==> config.mk <==
export PLATFORM = ihp-sg13g2
export DESIGN_NAME = mem_init_fsm_param
export DESIGN_NICKNAME = d
export VERILOG_FILES = /design/src/rtl/mem_init_fsm_param.sv
export SDC_FILE = /design/constraint.sdc
export NUM_CORES = 1
export LEC_CHECK = 0
export ABC_AREA = 1
export BUFFER_PORTS_ARGS = -buffer_cell sg13g2_buf_2
export CAP_MARGIN = 20
export CELL_PAD_IN_SITES_DETAIL_PLACEMENT = 2
export CELL_PAD_IN_SITES_GLOBAL_PLACEMENT = 2
export CORE_ASPECT_RATIO = 0.75
export CORE_MARGIN = 25
export CORE_UTILIZATION = 33
export CTS_CLUSTER_DIAMETER = 50
export DETAILED_ROUTE_END_ITERATION = 16
export GPL_TIMING_DRIVEN = 0
export MAX_ROUTING_LAYER = Metal4
export PLACE_DENSITY_LB_ADDON = 0.1
export SYNTH_ARGS = -nofsm -noshare
export SYNTH_HDL_FRONTEND = slang
export SYNTH_SLANG_ARGS = --single-unit
==> constraint.sdc <==
create_clock -name clk -period 1.35 [get_ports clk]
set_clock_uncertainty 0.1 [all_clocks]
set_input_delay 0.135 -clock clk [delete_from_list [all_inputs] [get_ports clk]]
set_output_delay 0.135 -clock clk [all_outputs]
set_load 0.01 [all_outputs]
==> src/rtl/mem_init_fsm_param.sv <==
// Parametrised RAM initialiser: sweeps addresses 0..DEPTH-1, one word per accepted write,
// with selectable fill pattern, write-ready stall and early abort.
module mem_init_fsm_param #(
    parameter int ADDR_W = 8,
    parameter int DATA_W = 8,
    parameter int DEPTH  = 256
) (
    input  logic              clk,
    input  logic              rst,
    input  logic              start,
    input  logic [1:0]        mode,
    input  logic [DATA_W-1:0] fill_value,
    input  logic              wr_ready,
    input  logic              abort,
    output logic              wr_en,
    output logic [ADDR_W-1:0] mem_addr,
    output logic [DATA_W-1:0] wr_data,
    output logic              busy,
    output logic              finish,
    output logic              aborted
);

    typedef enum logic [1:0] {
        IDLE    = 2'd0,
        WRITE   = 2'd1,
        DONE    = 2'd2,
        ABORTED = 2'd3
    } state_t;

    localparam logic [ADDR_W-1:0] LAST_ADDR = ADDR_W'(DEPTH - 1);
    localparam logic [DATA_W-1:0] LAST_DATA = DATA_W'(DEPTH - 1);

    generate
        if (DEPTH < 1 || longint'(DEPTH) > (longint'(1) << ADDR_W)) begin : g_bad_depth
            $error("mem_init_fsm_param: DEPTH must lie in 1 .. 2**ADDR_W");
        end
    endgenerate

    state_t            state, state_next;
    logic [ADDR_W-1:0] addr, addr_next;
    logic [1:0]        mode_q, mode_next;
    logic [DATA_W-1:0] fill_q, fill_next;
    logic [DATA_W-1:0] fill_data;

    always_ff @(posedge clk or posedge rst) begin
        if (rst) begin
            state  <= IDLE;
            addr   <= '0;
            mode_q <= '0;
            fill_q <= '0;
        end else begin
            state  <= state_next;
            addr   <= addr_next;
            mode_q <= mode_next;
            fill_q <= fill_next;
        end
    end

    // Abort wins over a same-edge accept: the memory still takes that write,
    // but the address does not advance.
    always_comb begin
        state_next = state;
        addr_next  = addr;
        mode_next  = mode_q;
        fill_next  = fill_q;
        case (state)
            IDLE: begin
                if (start) begin
                    state_next = WRITE;
                    addr_next  = '0;
                    mode_next  = mode;
                    fill_next  = fill_value;
                end
            end
            WRITE: begin
                if (abort) begin
                    state_next = ABORTED;
                end else if (wr_ready) begin
                    if (addr == LAST_ADDR) begin
                        state_next = DONE;
                    end else begin
                        addr_next = addr + 1'b1;
                    end
                end
            end
            DONE:    state_next = IDLE;
            ABORTED: state_next = IDLE;
            default: state_next = IDLE;
        endcase
    end

    always_comb begin
        fill_data = '0;
        case (mode_q)
            2'd0: fill_data = DATA_W'(addr);
            2'd1: fill_data = fill_q;
            2'd2: fill_data = fill_q + DATA_W'(addr);
            2'd3: fill_data = LAST_DATA - DATA_W'(addr);
            default: fill_data = '0;
        endcase
    end

    // Outputs depend only on registered state, never directly on inputs.
    always_comb begin
        wr_en    = (state == WRITE);
        busy     = (state == WRITE) || (state == DONE);
        finish   = (state == DONE);
        aborted  = (state == ABORTED);
        mem_addr = addr;
        wr_data  = (state == WRITE) ? fill_data : '0;
    end

endmodule

==> results of run 1 <==
## final timing paths
check	from	end	slack, ns	cells past startpoint
worst max register to register	mem_addr[1]	mem_addr[1]	-0.34	15
max in group asynchronous	rst	mem_addr[6]	0.57	4
worst max-delay path	fill_q[1]	wr_data[7]	-0.42	15
worst min-delay path	fill_value[0]	fill_q[0]	0.02	3
worst min register to register	fill_q[7]	fill_q[7]	0.26	1
min in group asynchronous	rst	mem_addr[0]	0.22	3
## power groups by stage
stage	clock network (mW)	registers, mW	logic, mW
detailed placement	0	1.23	1.32
CTS	0.293	1.23	1.63
global placement	0	1.21	1.22
finish	0.295	1.25	1.83
floorplan	0	1.20	0.826
global route	0.323	1.27	2.03
## sequential cells by signal, indices dropped and copies added (netlist names)
register	count
state	2
mode_q	2
fill_q	8
mem_addr	8
## through the flow
step	hold slack, ns	power, mW	util	worst slack (ns)
6_report	0.02029	3.368	0.4729	-0.4160
5_1_grt	0.01918	3.617	0.4729	-0.5353
4_1_cts	0.01787	3.157	0.4537	-0.3329
3_5_place_dp	0.2227	2.548	0.3954	-0.2642
3_3_place_gp	0.2121	2.429	0.3872	-0.1942
2_1_floorplan	0.1491	2.024	-	0.01199
## synth_stat cells, drive strengths merged
cell / number / area [sq um]
nand2b: 7 / 63.50
dfrbpq: 20 / 979.8
buf: 5 / 36.29
nor2: 16 / 134.3
and2: 1 / 9.072
nor3: 1 / 16.33
xnor2: 1 / 14.52
nor2b: 2 / 18.14
a21oi: 20 / 181.4
o21ai: 24 / 217.7
nand3: 10 / 90.72
xor2: 4 / 58.06
a22oi: 3 / 32.55
nand2: 32 / 264.9
mux2: 8 / 145.2
nand3b: 2 / 25.40
inv: 24 / 139.7
## layout by cell type (no fill, tap or decap), types with 2 or more instances in the layout
master | Yosys | final
sg13g2_buf_1 | 5 | 35
sg13g2_nor2_2 | 5 | 6
sg13g2_nor2b_1 | 2 | 2
sg13g2_a21oi_2 | 0 | 3
sg13g2_a21oi_1 | 20 | 17
sg13g2_dfrbpq_1 | 20 | 14
sg13g2_o21ai_1 | 24 | 24
sg13g2_nand2_1 | 23 | 21
sg13g2_xor2_1 | 4 | 4
sg13g2_inv_4 | 1 | 4
sg13g2_buf_2 | 0 | 40
sg13g2_a22oi_1 | 3 | 3
sg13g2_inv_2 | 2 | 3
sg13g2_dfrbpq_2 | 0 | 6
sg13g2_buf_8 | 0 | 5
sg13g2_nand2b_1 | 7 | 7
sg13g2_nor2_1 | 11 | 10
sg13g2_nand3_1 | 10 | 10
sg13g2_buf_4 | 0 | 11
sg13g2_inv_1 | 21 | 17
sg13g2_nand2_2 | 9 | 11
sg13g2_mux2_1 | 8 | 8
sg13g2_nand3b_1 | 2 | 2
## cells by family (layout without fill, tap and decap cells)
kind of cell	after synthesis	in the layout	synth area share
compound gates	47	47	0.1778
simple gates	71	71	0.2564
flops	20	20	0.4036
buf+inv	29	115	0.07250
mux	8	8	0.05979
xor+xnor	5	5	0.02990
## worst min-delay path: cells and delay by family
kind,cells,cell delay (ns)
buffers and inverters,1,0.06
AND/OR/NAND/NOR,1,0.06
AO/OA/AOI/OAI,1,0.03
## metal layers
metal	track usage	part of all wire	vias to the layer above
Metal1	-	-	785
Metal2	0.1616	0.59	752
Metal3	0.08743	0.40	24
Metal4	0	0.013	0
Metal5	-	0	-
## area by class of cell
type	count	area, sq um	area share
Multi-Input combinational cell	131	1299	0.3887
Buffer	4	38.10	0.01140
Clock buffer	5	72.58	0.02172
Timing Repair Buffer	82	783.8	0.2345
Sequential cell	20	990.7	0.2964
Inverter	24	157.9	0.04723
## repair_timing
item | 4_1_cts | 5_1_grt
pin swaps | 7 | 15
setup endpoints to repair | 17 | 24
gates resized for setup | 20 | 24
setup buffers | 42 | 17
==> reports/metrics.sh, run 1 <==
NUMBER_OF_SINKS_HANDLED_BY_CLOCK_TREE_SYNTHESIS=20
TRITONCTS.NUM_BUFFERS=5
GLOBALROUTE.TOTALOVERFLOW=0
TIMING.FINAL.MAX_SLEW_VIOLATIONS=0
PLACED_CELLS_INCL_TAPS=222
POWER_FRAC_COMB=0.542
INTERNAL-POWER_mW=2.080
FILL_CELLS=491
ROUTABILITY_CONG=0.6072
PINS_OVER_THEIR_FANOUT_LIMIT=0
CRITICAL_PATH.N_BUFFERS_INVERTERS=2
PLACEDINSTANCEAREA_SQ_MM=0.002794
DETAILROUTE.VIA_COUNT=1561
INSERTION_DELAY_OF_THE_LATER_CLOCKED_PIN_IN_THE_WORST_SKEW_PAIR_NS=0.19
HOLD_PATH_CLASS='input pin to flip-flop'
WORST_PIN_SLEW_NS=0.2844
CORE.ROWCOUNT=19
PERIOD_NEEDED_NS=1.766
DRC=0
SETUP_TOTAL_NEGATIVE_SLACK_NS=-4.458
FIRST_PASS_ITERS=4
FMAXACHIEVABLE_MHz=566.3
REQUIRED_TIME_WORST_ENDPOINT_NS=1.12
LAYOUT_WORST_PATH_CYCLE_SHARE=1.308
POWER.SWITCHING_mW=1.288
PEAK_FANOUT_ALONG_THE_CRITICAL_PATH=3
WL_PER_CELL_MICRONS=31.07
CPPEAKSTAGEDELAY_NS=0.22
CLOCK-ROOT-BUFFER='sg13g2_buf_4'
DRIVE_ABOVE_1_SHARE=0.3383
GRT_PASS1_WL_MM=12.29
GRT_START_MAX_NET_PINS=9
NETLIST_INSTANCES=180
FINISH.INSTANCE_AREA_SQ_MM=0.003342
FINAL-SETUP-VIOL-COUNT=16
STDCELL_COUNT=266
POWER_PER_CELL_AREA_mW_PER_MM2=1008
VDD_DROP_MAX_V=0.01249
NETLIST_AREA_SQ_MM=0.002428
FP.DIEH_MICRONS=124.3
CTS_BUFFER_DEPTH=2
PLACE.DETAILED.HPWL_MM=5.404
SETUP.WORST_PATH.END_CLASS='primary output'
SEQ_POWER_SHARE=0.371
CLKPWRFRAC=0.087
NUM-NETS-FINAL=283
CP-START-KIND='flip-flop'
CAP_VIOLATIONS=0
GRT_ANTENNA_BEFORE_REPAIR=0
AREA_OF_THE_DIE_SQ_MM=0.01852
SYNTH_SEQUENTIAL_AREA_RATIO=0.4036
TIMING_WORST_SETUP_PATH_TYPE='flip-flop to primary output'
POST_CTS_HOLD_BUFFER_COUNT=0
CRIT_TOP_CELL='sg13g2_nand2_2'
FAILED_CHECKS='negative setup slack'
CTS_TREE='done'
PORT_BUFFERS=34
YOSYS.CELL_TYPES.COUNT=21
TIMING.CRITICAL_PATH.CELLS='nor2_2 > o21ai_1 > buf_2 > nand2_2 > nand2_2 > nand2_2 > nand3_1 > nand3_1 > nand2_2 > nand2_2 > nand2_1 > nand2_1 > nand3_1 > a21oi_1 > buf_2'
YOSYSWARNINGCOUNT=1
TIMING.FINAL.WS_SETUP_NS=-0.4160
METAL4ROUTEDLENGTH_MICRONS=110
TAPCELLCOUNT=0
CORE_AREA_SQ_MM=0.007067
SYNTHESIS.NETS=195
FIRST_GLOBAL_VIAS=1672
CLOCK_TREE.HTREE_LEVEL_COUNT=2
RSZ0062_AT_GRT='yes'
INITIAL_DRC_COUNT=80
DIE-WIDTH_MICRONS=149.0
DRT.ANTENNA.VIOLATING_NETS=0
INITIAL_UTILIZATION=0.3435
FINALWIRELENGTH_MM=8.264
MAX_SLEW_HEADROOM_AT_THE_WORST_PIN=0.8866
FRACTION_OF_POWER_SPENT_SWITCHING_NETS=0.3824
CRITICAL-PATH-SLOWEST-CELL='sg13g2_dfrbpq_2'
RUN_STATUS='finished, violations left'
CLK_PIN_SLEW_NS=0.05
GRT_USE_TOTAL=0.08338
WL_METAL2_MM=4.846
VIASPERCELL=5.868
AVGSYNTHCELLAREA_SQ_UM=13.49
P_LEAK_nW=245.2
METAL3_WIRELENGTH_MM=3.307
ANTENNA-DIODE-COUNT=0
YS_FF_LATCH=20
CRITPATHTOPFAMILY='simple AND/OR/NAND/NOR gates'
PIN_COUNT=35
CP.ARRIVAL_NS=1.53
HOLD_VIOLATIONS=0
FLOW.AREA_GROWTH_FROM_SYNTHESIS_PCT=37.67
No activity file was read; power rests on OpenSTA's default activity.
==> inputs of run 2 (changes only) <==
Settings changed: GPL_TIMING_DRIVEN 0 to default.
Clock period 1.35 ns to 2 ns, I/O delays scaled along.
==> run 2 against run 1 <==
Net effect:
- the flow now finishes without violations
- combinational power shrank 54%
- clock power shrank 36%
- design area shrank 15%
- wire length shrank 21%
- hold slack gained 0.070 ns
- register-to-register slack gained 0.75 ns
- global-route usage shrank 1.6 points
- final cell count shrank 17%
- power shrank 45%
- die area is the same
- first-iteration DRC count shrank 40%
- critical endpoint unchanged
- highest routed layer unchanged
==> reports/metrics.sh, run 2 (synthesis results as in run 1) <==
RUN_STATUS='complete, no violations'  # was finished, violations left
GRT_PASS1_WL_MM=10.01  # was 12.29 mm
CTS.REPAIR_TIMING.SETUP_BUFFER_COUNT=0  # was 42
TIMING_WORST_SETUP_PATH_TYPE='flip-flop to primary output'  # unchanged
SETUP_TOTAL_NEGATIVE_SLACK_NS=0  # was -4.458 ns
CORE_AREA_SQ_MM=0.007067  # unchanged
VIASPERCELL=5.955  # was 5.868
REG2REG_DEPTH=11  # was 15
LEADING_CELL_TYPES_IN_THE_LAYOUT_FILL_AND_TAPS_EXCLUDED='34 x sg13g2_buf_2, 24 x sg13g2_o21ai_1, 23 x sg13g2_nand2_1'  # was 40 x sg13g2_buf_2, 35 x sg13g2_buf_1, 24 x sg13g2_o21ai_1
DETAILROUTE.VIA_COUNT=1322  # was 1561
CTS_RESIZED=0  # was 20
DP_WORST_SETUP_SLACK_NS=0.3599  # was -0.2642 ns
FLOW.AREA_GROWTH_FROM_SYNTHESIS_PCT=16.67  # was 37.67%
AREA_OF_THE_DIE_SQ_MM=0.01852  # unchanged
PLACEDINSTANCEAREA_SQ_MM=0.002758  # was 0.002794 sq mm
DRT.ANTENNA.VIOLATING_NETS=0  # unchanged
TIMING.FINAL.MAX_SLEW_VIOLATIONS=0  # unchanged
REQUIRED_TIME_WORST_ENDPOINT_NS=1.70  # was 1.12 ns
CP.ARRIVAL_NS=1.55  # was 1.53 ns
GRT_START_MAX_NET_PINS=9  # unchanged
DIE-WIDTH_MICRONS=149.0  # unchanged
CTS_TREE='done'  # unchanged
FIRST_PASS_ITERS=4  # unchanged
PIN_COUNT=35  # unchanged
CTS_BUFFER_DEPTH=2  # unchanged
DRC=0  # unchanged
INSERTION_DELAY_OF_THE_LATER_CLOCKED_PIN_IN_THE_WORST_SKEW_PAIR_NS=0.19  # about the same
CORE.ROWCOUNT=19  # unchanged
FINAL-SETUP-VIOL-COUNT=0  # was 16
NUM-NETS-FINAL=239  # was 283
VDD_DROP_MAX_V=0.005556  # was 0.01249 V
PORT_BUFFERS=34  # unchanged
INITIAL_DRC_COUNT=48  # was 80
GRT_ANTENNA_BEFORE_REPAIR=0  # unchanged
HOLD_PATH_CLASS='input pin to flip-flop'  # unchanged
CAP_VIOLATIONS=0  # unchanged
PINS_OVER_THEIR_FANOUT_LIMIT=0  # unchanged
FMAXACHIEVABLE_MHz=541.0
FIRST_GLOBAL_VIAS=1473  # was 1672
RSZ0062_AT_GRT='no'  # was yes
CLOCK_TREE.HTREE_LEVEL_COUNT=2  # unchanged
GRT_USE_TOTAL=0.06773  # was 0.08338
LAYOUT_WORST_PATH_CYCLE_SHARE=0.9243
CP-START-KIND='flip-flop'  # unchanged
WL_PER_CELL_MICRONS=29.32  # was 31.07 microns
FINISH.INSTANCE_AREA_SQ_MM=0.002832  # was 0.003342 sq mm
CLK_PIN_SLEW_NS=0.04  # was 0.05 ns
ANTENNA-DIODE-COUNT=0  # unchanged
PERIOD_NEEDED_NS=1.849
WORST_PIN_SLEW_NS=0.2487  # was 0.2844 ns
SETUP.WORST_PATH.END_CLASS='primary output'  # unchanged
GLOBALROUTE.TOTALOVERFLOW=0  # unchanged
NUMBER_OF_SINKS_HANDLED_BY_CLOCK_TREE_SYNTHESIS=20  # unchanged
TRITONCTS.NUM_BUFFERS=5  # unchanged
P_LEAK_nW=271.8  # was 245.2 nW
PLACE.DETAILED.HPWL_MM=5.208  # was 5.404 mm
PEAK_FANOUT_ALONG_THE_CRITICAL_PATH=4  # was 3
FP.DIEH_MICRONS=124.3  # unchanged
DRIVE_ABOVE_1_SHARE=0.2613  # was 0.3383
ROUTABILITY_CONG=0.6065  # was 0.6072
FINALPOWER_mW=1.865  # was 3.368 mW
FILL_CELLS=498  # was 491
FINAL.HOLD.WORST_SLACK_NS=0.09020  # was 0.02029 ns
FINALWIRELENGTH_MM=6.509  # was 8.264 mm
INITIAL_UTILIZATION=0.3435  # unchanged
TAPCELLCOUNT=0  # unchanged
CLOCK-ROOT-BUFFER='sg13g2_buf_4'  # unchanged
COMMONEST_NON_FILL_NON_TAP_CELL_IN_THE_LAYOUT='sg13g2_buf_2'  # unchanged
POST_CTS_HOLD_BUFFER_COUNT=0  # unchanged
TIMING.FINAL.WS_SETUP_NS=0.1514  # was -0.4160 ns
POWER_PER_CELL_AREA_mW_PER_MM2=658.6  # was 1008 mW/mm^2
WORST_HOLD_PATH.NUM_CELLS=3  # unchanged
HOLD_VIOLATIONS=0  # unchanged
MAX_SLEW_HEADROOM_AT_THE_WORST_PIN=0.9008  # was 0.8866
==> run 2: final cells by class <==
class / instances / area, sq um / area share
inverter: 24 / 139.7 / 0.04933
sequential: 20 / 981.6 / 0.3466
clock buffer: 5 / 72.58 / 0.02562
multi-input combinational: 131 / 1272 / 0.4491
timing repair buffer: 42 / 366.5 / 0.1294
==> run 2: per-stage QoR <==
step,utilization,cells
finish,0.4008,222
detailed placement,0.3902,217
global route,0.4008,222
floorplan,-,180
CTS,0.4005,222
global placement,0.3902,217
==> run 2: critical path, cell delays in order, from the launching register on <==
cell and delay (ns):
sg13g2_dfrbpq_1 0.22, sg13g2_nor2_1 0.08, sg13g2_o21ai_1 0.19, sg13g2_nand2_2 0.09, sg13g2_nand2_2 0.05, sg13g2_nand2_2 0.08, sg13g2_nand3_1 0.07, sg13g2_nand3_1 0.13
sg13g2_nand2_2 0.07, sg13g2_nand2_2 0.06, sg13g2_nand3_1 0.05, sg13g2_nand3_1 0.08, sg13g2_a21oi_1 0.08, sg13g2_buf_2 0.10
==> run 2: worst paths after layout <==
path,startpoint,end,slack [ns]
max in group asynchronous,rst,mem_addr[6],1.23
setup / recovery,mem_addr[1],wr_data[7],0.15
hold / removal,fill_value[0],fill_q[0],0.09
hold reg to reg,mem_addr[0],mem_addr[1],0.24
min in group asynchronous,rst,mem_addr[0],0.25
setup reg to reg,state[0],mem_addr[5],0.41
==> run 2: power breakdown <==
part           internal [mW]  switching [mW]  total, mW
clock                 0.0921          0.0973      0.190
sequential             0.735          0.0970      0.832
combinational          0.336           0.508      0.843
==> run 2: per-layer routing <==
metal   vias up  global-route usage  wire length, microns  part of all wire
Metal3       20             0.07895                  2923              0.45
Metal2      612              0.1212                  3522              0.54
Metal4        0                   0                    63            0.0097
Metal1      690                   -                     -                 -
Metal5        -                   -                     0                 0
